$ cat src/rtl/nibbler_alu_seq.sv
// rtl/nibbler_alu_seq.sv - registered N-bit ALU with iterative MUL/SHL/SHR behind start/busy/done
module nibbler_alu_seq #(
    parameter int N = 4
) (
    input  logic         clk,
    input  logic         reset,
    input  logic         start,
    input  logic [3:0]   op,
    input  logic [N-1:0] A_Result,
    input  logic [N-1:0] data_bus,
    input  logic         notCarryIn,
    output logic         busy,
    output logic         done,
    output logic [N-1:0] result,
    output logic         notC,
    output logic         notZ
);

    localparam int CW = $clog2(N + 1);
    localparam logic [CW-1:0] N_CNT   = CW'(N);
    localparam logic [CW-1:0] ONE_CNT = CW'(1);
    localparam logic [N-1:0]  N_VEC   = N'(N);

    localparam logic [1:0] S_IDLE  = 2'b00;
    localparam logic [1:0] S_MUL   = 2'b01;
    localparam logic [1:0] S_SHIFT = 2'b10;

    logic [1:0]     state;
    logic [CW-1:0]  cnt;
    logic [2*N-1:0] acc;
    logic [2*N-1:0] mcand;
    logic [N-1:0]   mplier;
    logic [N-1:0]   shreg;
    logic           sh_left;

    logic [CW-1:0]  shamt;
    logic [N:0]     a_x;
    logic [N:0]     b_x;
    logic [N:0]     c_x;
    logic [N:0]     alu;
    logic           alu_wr_res;
    logic           alu_wr_flags;
    logic [2*N-1:0] acc_next;
    logic [N-1:0]   sh_next;
    logic           sh_out;

    assign a_x   = {1'b0, A_Result};
    assign b_x   = {1'b0, data_bus};
    assign c_x   = {{N{1'b0}}, ~notCarryIn};
    assign shamt = (data_bus >= N_VEC) ? N_CNT : data_bus[CW-1:0];
    assign busy  = (state != S_IDLE);

    // Single-cycle datapath; bit N of the N+1-bit result is the carry/borrow
    always_comb begin
        alu          = a_x;
        alu_wr_res   = 1'b1;
        alu_wr_flags = 1'b1;
        case (op)
            4'b0000: alu = a_x;
            4'b0001: alu = a_x - b_x;
            4'b0010: alu = b_x;
            4'b0011: alu = a_x + b_x;
            4'b0100: alu = {1'b0, ~(A_Result | data_bus)};
            4'b0101: alu = a_x + b_x + c_x;
            4'b0110: alu = a_x - b_x - c_x;
            4'b0111: begin
                alu        = a_x - b_x;
                alu_wr_res = 1'b0;
            end
            4'b1000, 4'b1001, 4'b1010: alu = a_x;
            default: begin
                alu_wr_res   = 1'b0;
                alu_wr_flags = 1'b0;
            end
        endcase
    end

    assign acc_next = acc + (mplier[0] ? mcand : '0);
    assign sh_next  = sh_left ? {shreg[N-2:0], 1'b0} : {1'b0, shreg[N-1:1]};
    assign sh_out   = sh_left ? shreg[N-1] : shreg[0];

    always_ff @(posedge clk) begin
        if (reset) begin
            state   <= S_IDLE;
            cnt     <= '0;
            acc     <= '0;
            mcand   <= '0;
            mplier  <= '0;
            shreg   <= '0;
            sh_left <= 1'b0;
            done    <= 1'b0;
            result  <= '0;
            notC    <= 1'b1;
            notZ    <= 1'b0;
        end else begin
            done <= 1'b0;
            case (state)
                S_IDLE: begin
                    if (start) begin
                        if (op == 4'b1000) begin
                            state  <= S_MUL;
                            cnt    <= N_CNT;
                            acc    <= '0;
                            mcand  <= {{N{1'b0}}, A_Result};
                            mplier <= data_bus;
                        end else if ((op == 4'b1001 || op == 4'b1010) && shamt != '0) begin
                            state   <= S_SHIFT;
                            cnt     <= shamt;
                            shreg   <= A_Result;
                            sh_left <= (op == 4'b1001);
                        end else begin
                            done <= 1'b1;
                            if (alu_wr_res)
                                result <= alu[N-1:0];
                            if (alu_wr_flags) begin
                                notC <= ~alu[N];
                                notZ <= |alu[N-1:0];
                            end
                        end
                    end
                end
                S_MUL: begin
                    acc    <= acc_next;
                    mcand  <= {mcand[2*N-2:0], 1'b0};
                    mplier <= mplier >> 1;
                    cnt    <= cnt - ONE_CNT;
                    // Last partial product lands straight in the result registers
                    if (cnt == ONE_CNT) begin
                        state  <= S_IDLE;
                        done   <= 1'b1;
                        result <= acc_next[N-1:0];
                        notC   <= ~(|acc_next[2*N-1:N]);
                        notZ   <= |acc_next[N-1:0];
                    end
                end
                S_SHIFT: begin
                    shreg <= sh_next;
                    cnt   <= cnt - ONE_CNT;
                    if (cnt == ONE_CNT) begin
                        state  <= S_IDLE;
                        done   <= 1'b1;
                        result <= sh_next;
                        notC   <= ~sh_out;
                        notZ   <= |sh_next;
                    end
                end
                default: state <= S_IDLE;
            endcase
        end
    end

endmodule

$ cat config.mk
export PLATFORM = ihp-sg13g2
export DESIGN_NAME = nibbler_alu_seq
export DESIGN_NICKNAME = d
export VERILOG_FILES = /design/src/rtl/nibbler_alu_seq.sv
export SDC_FILE = /design/constraint.sdc
export NUM_CORES = 1
export LEC_CHECK = 0
export BUFFER_PORTS_ARGS = -buffer_cell sg13g2_buf_4
export CORE_UTILIZATION = 50
export CTS_CLUSTER_DIAMETER = 150
export DETAILED_ROUTE_END_ITERATION = 10
export PLACE_DENSITY = 0.69
export REMOVE_ABC_BUFFERS = 1
export SYNTH_ARGS = -nofsm -noshare
export SYNTH_HDL_FRONTEND = slang
export SYNTH_SLANG_ARGS = --single-unit
$ cat constraint.sdc
create_clock -name clk -period 4 [get_ports clk]
set_input_delay 0.6 -clock clk [delete_from_list [all_inputs] [get_ports clk]]
set_output_delay 0.6 -clock clk [all_outputs]
set_load 0.02 [all_outputs]
* Word level (Yosys, flattened, before mapping)
Cells that the tools add are included.
** Storage, ports and cells
- Word-level logic and storage cells :: 129
- Output and inout bits :: 8
- Bits in registers :: 37
- Input port bits :: 16
** Cells by class
- Magnitude comparators :: 1
- Multiplexer cells :: 55
- Add/sub/neg operators :: 6
- Equal/unequal tests :: 24
- Bitwise logic cells :: 7
- Reduce and logical (&&, ||, !) cells :: 25
** Operators by type and width (count)
- 4-bit two-way mux :: 12
- 8-bit two-way mux :: 5
- 8-bit one-hot mux with 2 select lines :: 2
- 5-bit one-hot mux with 6 select lines :: 1
- 1-bit two-way mux :: 19
- 2-bit != test, second input constant :: 9
- 4-bit by 3-bit == test with 1-bit output, second input constant :: 4
- 4-bit one-hot mux with 2 select lines :: 2
- 4-bit OR reduction :: 4
- 7-bit AND reduction :: 2
- 4-bit == test, second input constant :: 3
- 3-bit two-way mux :: 4
- 4-bit one-hot mux with 3 select lines :: 1
- 11-bit OR reduction :: 1
- 10-bit OR reduction :: 1
- 3-bit AND reduction :: 3
- 8-bit adder :: 1
- 4-bit by 2-bit == test with 1-bit output, second input constant :: 2
- 2-bit two-way mux :: 4
- 4-bit AND reduction :: 2
- 2-bit nonzero test :: 4
- 1-bit one-hot mux with 3 select lines :: 2
- 3-bit one-hot mux with 2 select lines :: 1
- 3-bit nonzero test :: 2
- 22 further kinds :: 27

* Longest topological paths before layout
Gate-level depths: netlist of the first run.
- Word-level depth :: 9
- Depth in mapped cells :: 10
- Gate-level depth less buffers :: 8

* Worst setup path before layout of the first run
No wires, ideal clock.
- Path kind :: input port to flip-flop
- Start :: in A_Result[2]
- End :: reg notZ
- Library setup time :: 0.138 ns
- Path buffers :: 1
- Stages on the path :: 9
- Setup slack :: 2.204 ns
- Arrival time :: 1.658 ns
- Cell sequence :: buf_1 nand2b_1 nor2b_1 xor2_1 mux2_1 and4_1 o21ai_1 nor3_1 a221oi_1
** On the way
- Word-level cells in the longest chain between the ends :: 9
** RTL lines
- from (decl) :: RTL line 9 : input logic [N-1:0] A_Result,
- 4-bit by 4-bit adder with 5-bit output (tied with other cells) :: RTL line 62, 64
- 5-bit by 1-bit adder with 5-bit output (tied with other cells) :: RTL line 64 : 4'b0101: alu = a_x + b_x + c_x;
- 5-bit one-hot mux with 6 select lines (*) :: RTL line 58 : case (op)
- 4-bit OR reduction (*) :: RTL line 117 : notZ <= |alu[N-1:0];
- 1-bit two-way mux (*) :: RTL line 115 : if (alu_wr_flags) begin
- 1-bit two-way mux (*) :: RTL line 106 : end else if ((op == 4'b1001 || op == 4'b1010) && shamt != '0) begin
- 1-bit two-way mux (*) :: RTL line 100 : if (op == 4'b1000) begin
- 1-bit two-way mux (*) :: RTL line 99 : if (start) begin
- 1-bit one-hot mux with 3 select lines (*) :: RTL line 97 : case (state)
- to (signal assigned) :: RTL line 117
- to (signal assigned) :: RTL line 133 : notZ <= |acc_next[N-1:0];
- to (signal assigned) :: RTL line 144 : notZ <= |sh_next;
- to (decl) :: RTL line 16 : output logic notZ
Mark *: on every way between the ends. The rest lies on a longest branch, timed or not. The select of a mux whose other input is x is not followed.
A chain may end at the register's enable or synchronous reset.

* Worst setup path in the final report of the first run
- Start :: in op[3]
- End :: reg notZ
** On the way
- Word-level cells in the longest chain between the ends :: 9
** RTL lines
- from (decl) :: RTL line 8 : input logic [3:0] op,
- 4-bit by 3-bit == test with 1-bit output / 4-bit by 1-bit == test with 1-bit output (equally long branches) :: RTL line 58
- 2-bit OR reduction (no source line)
- 5-bit one-hot mux with 6 select lines :: RTL line 58
- 4-bit OR reduction :: RTL line 117
- 1-bit two-way mux :: RTL line 115
- 1-bit two-way mux :: RTL line 106
- 1-bit two-way mux :: RTL line 100
- 1-bit two-way mux :: RTL line 99
- 1-bit one-hot mux with 3 select lines :: RTL line 97
Parallel ways exist; a longest one is shown, timed or not. The select of a mux whose other input is x is not followed.

==> results.py, run 1 <==
metrics = {
    "floorplanning": {
        "die_x_um": 142.4,
        "dieArea_um2": 20260,
        "die_h_um": 142.4,
        "num_rows": 28,
        "core_area_um2": 11330,
        "well_tap_count": 0,
        "io_pins": 24,
        "initial_core_util_pct": 50.86,
    },
    "global_routing": {
        "grt_pass1_vias": 3136,
        "grt_max_degree": 9,
        "grt_usage_pct": 8.088,
        "grt_pass1_wl_um": 18790,
        "gr-total-overflow": 0,
        "antenna_found_initial": 0,
    },
    "place": {
        "gp_congestion": 0.4490,
        "dpl.cell_count": 507,
        "port_buffers": 23,
        "pre_cts_slack_ps": 1816,
        "dpl.hpwl_um": 8915,
    },
    "clock_network": {
        "clkSinkCount": 37,
        "insertion_delay_ps": 230,
        "cts.htree.levels": 3,
        "cts_root_buf": "buf_4",
        "clk_pin_slew_ps": 40,
        "cts_hold_buf": 0,
        "cts_resized": 0,
        "cts.path.max_buffers": 2,
        "cts_buffers": 9,
        "cts_tree": "built",
        "postCtsSetupRepairBufs": 0,
    },
    "timing": {
        "finalMaxSlewViolations": 0,
        "slew_headroom_pct": 88.34,
        "worstMarginPinSlew_ps": 292.5,
        "fin_crit_sh_pct": 48.56,
        "min_period_ps": 1942,
        "rsz0062_at_grt": "no",
        "setup_tns_ps": 0,
        "setup_violations": 0,
        "hold_viol": 0,
        "fin_worst_skew_ps": 8.510,
        "max_freq_mhz": 514.8,
        "worst_slack_ps": 2058,
        "drv_fanout": 0,
    },
    "routing": {
        "wl_metal4_um": 474,
        "viasPerCell": 6.214,
        "ant_nets": 0,
        "wl_metal2_um": 6063,
        "drc": 0,
        "wire_per_inst_um": 21.64,
        "num_vias": 3225,
        "first_pass_iters": 4,
        "drt_iter0_drc": 278,
        "totalWireLength_um": 11230,
        "wl_metal3_um": 4663,
    },
    "logic_synthesis": {
        "syn_area_um2": 5763,
        "seq_area_frac_synth_pct": 31.46,
        "synth-seq-cells": 37,
        "ys_types": 34,
        "synthTopCellsByArea": "dfrbpq_1 31%, a21oi_1 8.8%, o21ai_1 6.3%",
        "synth_top_area_cell": "dfrbpq_1",
        "synthCells": 457,
        "ys_warn_count": 1,
        "yosysTopAreaCellShare_pct": 31.46,
        "avgSynthCellArea_um2": 12.61,
    },
    "final_layout": {
        "synthToLayoutAreaGrowth_pct": 10.99,
        "seq_area_um2": 1813,
        "multi_input_area_um2": 3522,
        "num-fill-cells": 664,
        "nNetsFinal": 534,
        "drive_above_1_share_pct": 7.129,
        "layout_common_cells": "56 x a21oi_1, 48 x nand2_1, 43 x nor2_1, 40 x o21ai_1",
        "final_common_cell": "a21oi_1",
        "num_antenna_cells": 0,
        "instances_no_fill": 519,
    },
    "critical_path": {
        "path_cells": "buf_4, buf_1, buf_1, nand2b_1, nor2_1, o21ai_1, a221oi_1, a221oi_1, nand2_1, nor3_1, a221oi_1",
        "r2r_end": "notC$_SDFFE_PP1P_",
        "cp-end-kind": "flop",
        "worstSetupPathType": "in2reg",
        "timing.rr.start": "acc[0]$_SDFFE_PP0P_",
        "cp-start-kind": "input port",
        "cp_max_fo": 8,
        "cp_data_required_time_ps": 4090,
        "cpMostUsedCell": "a221oi_1",
        "cpMaxStageDelayCell": "a221oi_1",
        "worst-r2r-cell-count": 8,
        "r2r_slack_ps": 2320,
        "slowest_delay_ps": 270,
        "arrival_ps": 2030,
    },
    "power": {
        "pwr_density_cell_nw_per_um2": 133.9,
        "ir_worst_vdd_v": 0.001347,
        "leakage_nw": 330.6,
    },
    "min_path": {
        "hp-class": "reg2reg",
        "holdPathEnd": "mplier[1]$_SDFFE_PP0P_",
        "holdCritStartpoint": "mplier[1]$_SDFFE_PP0P_",
        "hold_path_depth": 2,
    },
    "status": {
        "status": "finished, final reports clean",
    },
    "job": {
        "maxCapViolCount": 0,
    },
}
-- stage by stage --
step                      total power (W)  hold slack, ps  cell area (um^2)  util [%]
final                           0.0008567           308.1              6396     56.45
after CTS                       0.0008640           310.9              6396     56.45
after detailed placement        0.0006848           299.1              6249     55.16
after global routing            0.0009018           329.4              6396     56.45
after floorplan                 0.0006239           266.5              5712         -
after global placement          0.0006831           286.6              6249     55.16
-- worst max-delay path by stage --
stage / from / end / slack [ps] / cells past startpoint
2_1_floorplan: data_bus[0] / notZ$_SDFFE_PP0P_ / 2320 / 8
3_3_place_gp: A_Result[1] / notZ$_SDFFE_PP0P_ / 1830 / 10
3_5_place_dp: A_Result[1] / notZ$_SDFFE_PP0P_ / 1820 / 10
4_1_cts: A_Result[1] / notZ$_SDFFE_PP0P_ / 2060 / 10
5_1_grt: A_Result[1] / notZ$_SDFFE_PP0P_ / 1870 / 10
6_report: op[3] / notZ$_SDFFE_PP0P_ / 2060 / 11
-- flip-flops by register name, indices dropped and copies added, names as in the netlist --
| name | count |
|---|---|
| acc | 8 |
| cnt | 3 |
| done | 1 |
| mcand | 8 |
| mplier | 4 |
| notC | 1 |
| notZ | 1 |
| result | 4 |
| sh_left | 1 |
| shreg | 4 |
| state | 2 |
-- synth_stat cells (all sizes together) --
library cell,instances
nand4,3
and3,5
nand2b,15
or2,4
nor3,24
a21oi,57
tiehi,1
or4,1
mux2,8
a21o,9
nor2b,16
a221oi,7
inv,20
dfrbpq,37
and2,4
xor2,10
a22oi,24
o21ai,40
nor4,2
buf,37
and4,2
xnor2,13
nand3,16
nand3b,4
nand2,49
nor2,45
or3,4
-- cells by family (layout without fill, tap and decap cells) --
logic type	Yosys count	in the layout	share of synthesized area [%]
muxes	8	8	2.519
DFF	37	37	31.46
AOI/OAI and AO/OA	137	137	23.63
and+or+nand+nor	194	194	29.16
other	1	37	0.1260
buffers and inverters	57	83	7.306
xor gates and xnor gates	23	23	5.794
-- layer usage --
layer / up-vias / share of wire [%] / GRT usage, %
Metal1: 1698 / - / -
Metal3: 84 / 42 / 11.80
Metal5: - / 0.25 / 0
Metal4: 2 / 4.2 / 0
Metal2: 1441 / 54 / 21.69
-- worst max-delay path, delay by kind of cell --
kind / cells / cell delay [ps]
simple gates: 4 / 450
buf+inv: 3 / 400
compound gates: 4 / 580
-- area by class of cell --
cell class,count,area share (%)
clock buffers,9,2.043
clock inverters,3,0.2553
inverters,20,1.702
multi-input cells,362,55.06
flip-flops and latches,37,28.34
tie cells,37,4.199
repair buffers,51,8.397
-- report_power, final --
part | switching (W) | total (W) | internal [W]
Combinational | 0.0000918 | 0.000153 | 0.0000614
Sequential | 0.00000770 | 0.000526 | 0.000519
Clock | 0.0000919 | 0.000177 | 0.0000848
Total | 0.000191 | 0.000857 | 0.000665
(Power assumes the default switching activity.)
==> inputs of run 2 (changes only) <==
Settings changed: PLACE_DENSITY 0.69 to 0.72.
Clock period 4 ns to 1.6 ns, I/O delays scaled along.
==> results.py, run 2 (synthesized netlist as in run 1, its figures left out) <==
metrics = {
    "clock_network": {
        "cts_tree": "built",
        "clk_pin_slew_ps": 50,
        "clkSinkCount": 37,
        "cts.htree.levels": 3,
        "cts_buffers": 9,
        "cts_root_buf": "buf_4",
        "insertion_delay_ps": 230,
        "cts.path.max_buffers": 2,
    },
    "routing": {
        "viasPerCell": 6.209,
        "drc": 0,
        "wire_per_inst_um": 21.67,
        "wl_metal3_um": 4807,
        "drt_iter0_drc": 259,
        "totalWireLength_um": 11920,
        "wl_metal2_um": 6457,
        "first_pass_iters": 5,
        "ant_nets": 0,
        "wl_metal4_um": 621,
        "highest_layer": "Metal5",
        "num_vias": 3415,
    },
    "timing": {
        "setup_violations": 0,
        "slew_headroom_pct": 88.01,
        "hold_viol": 0,
        "hold_ws_ps": 172.1,
        "max_freq_mhz": 629.5,
        "min_period_ps": 1589,
        "fin_worst_skew_ps": 10.36,
        "setup_tns_ps": 0,
        "finalMaxSlewViolations": 0,
        "drv_fanout": 0,
        "worstMarginPinSlew_ps": 300.6,
        "fin_crit_sh_pct": 99.28,
        "worst_slack_ps": 11.45,
    },
    "final_layout": {
        "num_antenna_cells": 0,
        "layout_common_cells": "56 x a21oi_1, 52 x buf_1, 48 x nand2_1, 43 x nor2_1, 40 x o21ai_1",
        "final_common_cell": "a21oi_1",
        "instances_no_fill": 550,
        "top_regs": "acc (8), mcand (8)",
        "multi_input_area_um2": 3522,
        "synthToLayoutAreaGrowth_pct": 15.40,
        "num-fill-cells": 671,
        "seq_area_um2": 1814,
        "nNetsFinal": 565,
        "drive_above_1_share_pct": 8.182,
    },
    "min_path": {
        "hp-class": "in2reg",
    },
    "critical_path": {
        "worstSetupPathType": "reg2reg",
        "cp_max_fo": 5,
        "cp_top_family": "compound AO/OA/AOI/OAI gates",
        "cp_data_required_time_ps": 1710,
        "path_cells": "a22oi_1, o21ai_1, nand3_1, a221oi_1, buf_2, and3_1, o21ai_1, or4_1, nand3_1",
        "cp-start-kind": "flop",
        "cp-end-kind": "flop",
        "critPathBufInv": 1,
        "slowest_delay_ps": 230,
        "arrival_ps": 1690,
        "cpMaxStageDelayCell": "dfrbpq_1",
    },
    "power": {
        "leakage_nw": 313.3,
        "pwr_density_cell_nw_per_um2": 324.4,
        "ir_worst_vdd_v": 0.005519,
        "power_w": 0.002157,
    },
    "floorplanning": {
        "well_tap_count": 0,
        "initial_core_util_pct": 50.86,
        "core_area_um2": 11330,
        "num_rows": 28,
        "die_x_um": 142.4,
        "dieArea_um2": 20260,
        "io_pins": 24,
        "die_h_um": 142.4,
    },
    "global_routing": {
        "antenna_found_initial": 0,
        "grt_max_degree": 9,
        "grt_pass1_vias": 3283,
        "gr-total-overflow": 0,
        "grt_pass1_wl_um": 19460,
        "grt_usage_pct": 8.355,
    },
    "place": {
        "pre_cts_slack_ps": 7.417,
        "gp_congestion": 0.4872,
        "dpl.cell_count": 530,
        "port_buffers": 23,
        "dpl.hpwl_um": 9468,
    },
    "job": {
        "maxCapViolCount": 0,
    },
    "status": {
        "status": "finished, final reports clean",
    },
}
-- run 2: changes by cell type in the layout (fill, tap and decap cells not counted), sizes merged --
cell  delta
buf     +31
-- run 2: worst register-to-register path: cells and delay by family (launching register included) --
family                 cells  stage delay [ps]
buffers and inverters      1              130
AOI/OAI and AO/OA          4              600
and+or+nand+nor            4              510
DFF                        1              230
-- run 2: power breakdown --
group | internal (W) | switching (W)
logic | 0.000168 | 0.000240
clock network | 0.000212 | 0.000220
registers | 0.00130 | 0.0000205
total | 0.00168 | 0.000480
-- run 2: final timing paths --
path / endpoint / slack [ps] / from / cells after the start
worst min-delay path: acc[2]$_SDFFE_PP0P_ / 170 / reset / 2
worst max register to register: acc[7]$_SDFFE_PP0P_ / 10 / mcand[0]$_SDFFE_PP0P_ / 9
worst min register to register: mplier[3]$_SDFFE_PP0P_ / 300 / mplier[3]$_SDFFE_PP0P_ / 2
worst max-delay path: acc[7]$_SDFFE_PP0P_ / 10 / mcand[0]$_SDFFE_PP0P_ / 9
-- run 2: metal layers --
| metal | vias up | GRT usage [%] |
|---|---|---|
| Metal5 | - | 0 |
| Metal4 | 5 | 0.1844 |
| Metal3 | 120 | 11.94 |
| Metal2 | 1523 | 22.54 |
| Metal1 | 1767 | - |
-- run 2: cell type report --
class                      count  share of cell area, %
clock inverter                 3                 0.2456
clock buffer                   9                  1.965
inverter                      20                  1.637
timing repair buffer          82                  11.87
multi-input combinational    362                  52.96
sequential                    37                  27.29
tie                           37                  4.038
-- run 2: through the flow --
step	util [%]	instance area (um^2)
CTS	58.15	6588
global placement	56.85	6441
detailed placement	56.85	6441
floorplan	-	5712
finish	58.70	6650
global route	58.70	6650
-- run 2: repair_timing --
item | in CTS | in global routing
endpoints found under the setup margin | 0 | 3
resized for setup | 0 | 1
setup buffers | 0 | 8
hold buffers | 0 | 0
==> inputs of run 3 (changes only) <==
Settings changed: CORE_MARGIN from default to 22, MAX_ROUTING_LAYER from default to Metal4, REMOVE_ABC_BUFFERS 1 to default.
==> results.py, run 3 (synthesized netlist as in run 1, its figures left out) <==
metrics = {
    "final_layout": {
        "synthToLayoutAreaGrowth_pct": 14.89,
        "final_common_cell": "a21oi_1",
        "layout_common_cells": "56 x a21oi_1, 48 x nand2_1, 43 x nor2_1, 43 x buf_1, 40 x o21ai_1",
        "num_antenna_cells": 0,
        "num-fill-cells": 675,
        "nNetsFinal": 558,
        "finalCoreUtilization_pct": 58.44,
        "top_regs": "acc (8), mcand (8)",
        "drive_above_1_share_pct": 8.840,
        "instances_no_fill": 543,
        "fin_area_um2": 6621,
    },
    "timing": {
        "hold_ws_ps": 178.4,
        "setup_violations": 0,
        "worstMarginPinSlew_ps": 308.9,
        "max_freq_mhz": 663.0,
        "fin_crit_sh_pct": 94.28,
        "min_period_ps": 1508,
        "drv_fanout": 0,
        "hold_viol": 0,
        "slew_headroom_pct": 87.68,
        "finalMaxSlewViolations": 0,
        "fin_worst_skew_ps": 6.107,
    },
    "power": {
        "ir_worst_vdd_v": 0.003408,
        "leakage_nw": 315.2,
        "pwr_density_cell_nw_per_um2": 325.8,
    },
    "job": {
        "maxCapViolCount": 0,
    },
    "min_path": {
        "hp-class": "in2reg",
    },
    "clock_network": {
        "cts.path.max_buffers": 2,
        "insertion_delay_ps": 230,
        "cts_buffers": 9,
        "cts_tree": "built",
        "clkSinkCount": 37,
        "cts.htree.levels": 3,
        "cts_root_buf": "buf_4",
        "cts_hold_buf": 0,
        "clk_pin_slew_ps": 40,
    },
    "floorplanning": {
        "core_area_um2": 11330,
        "dieArea_um2": 22910,
        "io_pins": 24,
        "die_h_um": 151.4,
        "die_x_um": 151.4,
        "well_tap_count": 0,
        "initial_core_util_pct": 50.86,
        "num_rows": 28,
    },
    "global_routing": {
        "grt_pass1_vias": 3307,
        "grt_max_degree": 9,
        "metal4_usage_pct": 0,
        "antenna_found_initial": 0,
        "grt_util_metal3_pct": 11.17,
        "grt_use_metal2_pct": 18.41,
        "grt_usage_pct": 9.988,
        "gr-total-overflow": 0,
        "busiest_layer": "Metal2",
        "grt_pass1_wl_um": 19590,
    },
    "critical_path": {
        "cp_top_family": "compound AO/OA/AOI/OAI gates",
        "cp-end-kind": "flop",
        "cp_data_required_time_ps": 1710,
        "cp-start-kind": "flop",
        "arrival_ps": 1610,
        "path_cells": "a22oi_1, o21ai_1, nand3_1, a221oi_1, buf_2, and3_1, o21ai_1, or4_1, nand3_1",
        "cp_max_fo": 5,
        "critPathBufInv": 1,
        "worstSetupPathType": "reg2reg",
        "cpMaxStageDelayCell": "dfrbpq_2",
        "r2r_slack_ps": 90,
        "slowest_delay_ps": 210,
    },
    "routing": {
        "drt_iter0_drc": 203,
        "num_vias": 3366,
        "ant_nets": 0,
        "viasPerCell": 6.199,
        "totalWireLength_um": 11930,
        "wire_per_inst_um": 21.97,
        "drc": 0,
        "first_pass_iters": 4,
    },
    "place": {
        "dpl.hpwl_um": 9616,
        "gp_congestion": 0.6034,
        "placed_area_um2": 6447,
        "dpl.cell_count": 528,
        "port_buffers": 23,
    },
    "status": {
        "status": "finished, final reports clean",
    },
}
==> run 3: power by group <==
| group | internal (W) | total, W | switching (W) |
|---|---|---|---|
| clock network | 0.000212 | 0.000429 | 0.000217 |
| logic | 0.000169 | 0.000411 | 0.000242 |
| registers | 0.00130 | 0.00132 | 0.0000191 |
| total | 0.00168 | 0.00216 | 0.000479 |
==> run 3: what timing repair did <==
| action | CTS | global route |
|---|---|---|
| gates resized for setup | 0 | 2 |
| endpoints found under the setup margin | 0 | 3 |
| setup buffers | 0 | 3 |
==> run 3: final cells by class <==
type / count / area (um^2) / area share [%]
sequential: 37 / 1816 / 27.43
timing repair buffer: 75 / 758.4 / 11.46
tie: 37 / 268.5 / 4.056
clock inverter: 3 / 16.33 / 0.2466
clock buffer: 9 / 130.6 / 1.973
inverter: 20 / 108.9 / 1.644
multi-input combinational: 362 / 3522 / 53.19
==> run 3: final timing paths <==
kind                                        startpoint                endpoint  depth (start not counted)
worst max-delay path             mcand[1]$_SDFFE_PP0P_     acc[7]$_SDFFE_PP0P_                          9
worst min-delay path                             reset     acc[5]$_SDFFE_PP0P_                          2
worst max register to register   mcand[1]$_SDFFE_PP0P_     acc[7]$_SDFFE_PP0P_                          9
worst min register to register  mplier[3]$_SDFFE_PP0P_  mplier[3]$_SDFFE_PP0P_                          2
==> run 3: per-layer routing <==
metal   up-vias  wire [um]
Metal5        -          0
Metal4        0        457
Metal3       79       5274
Metal2     1543       6197
Metal1     1744          -
==> run 3: stage by stage <==
step	total power [W]	worst slack [ps]	setup TNS, ps
final	0.002157	91.59	0
after global routing	0.002246	-6.866	-6.866
after CTS	0.002164	43.99	0
after detailed placement	0.001735	10.84	0
after global placement	0.001728	-0.2649	-0.2649
after floorplan	0.001603	164.0	0
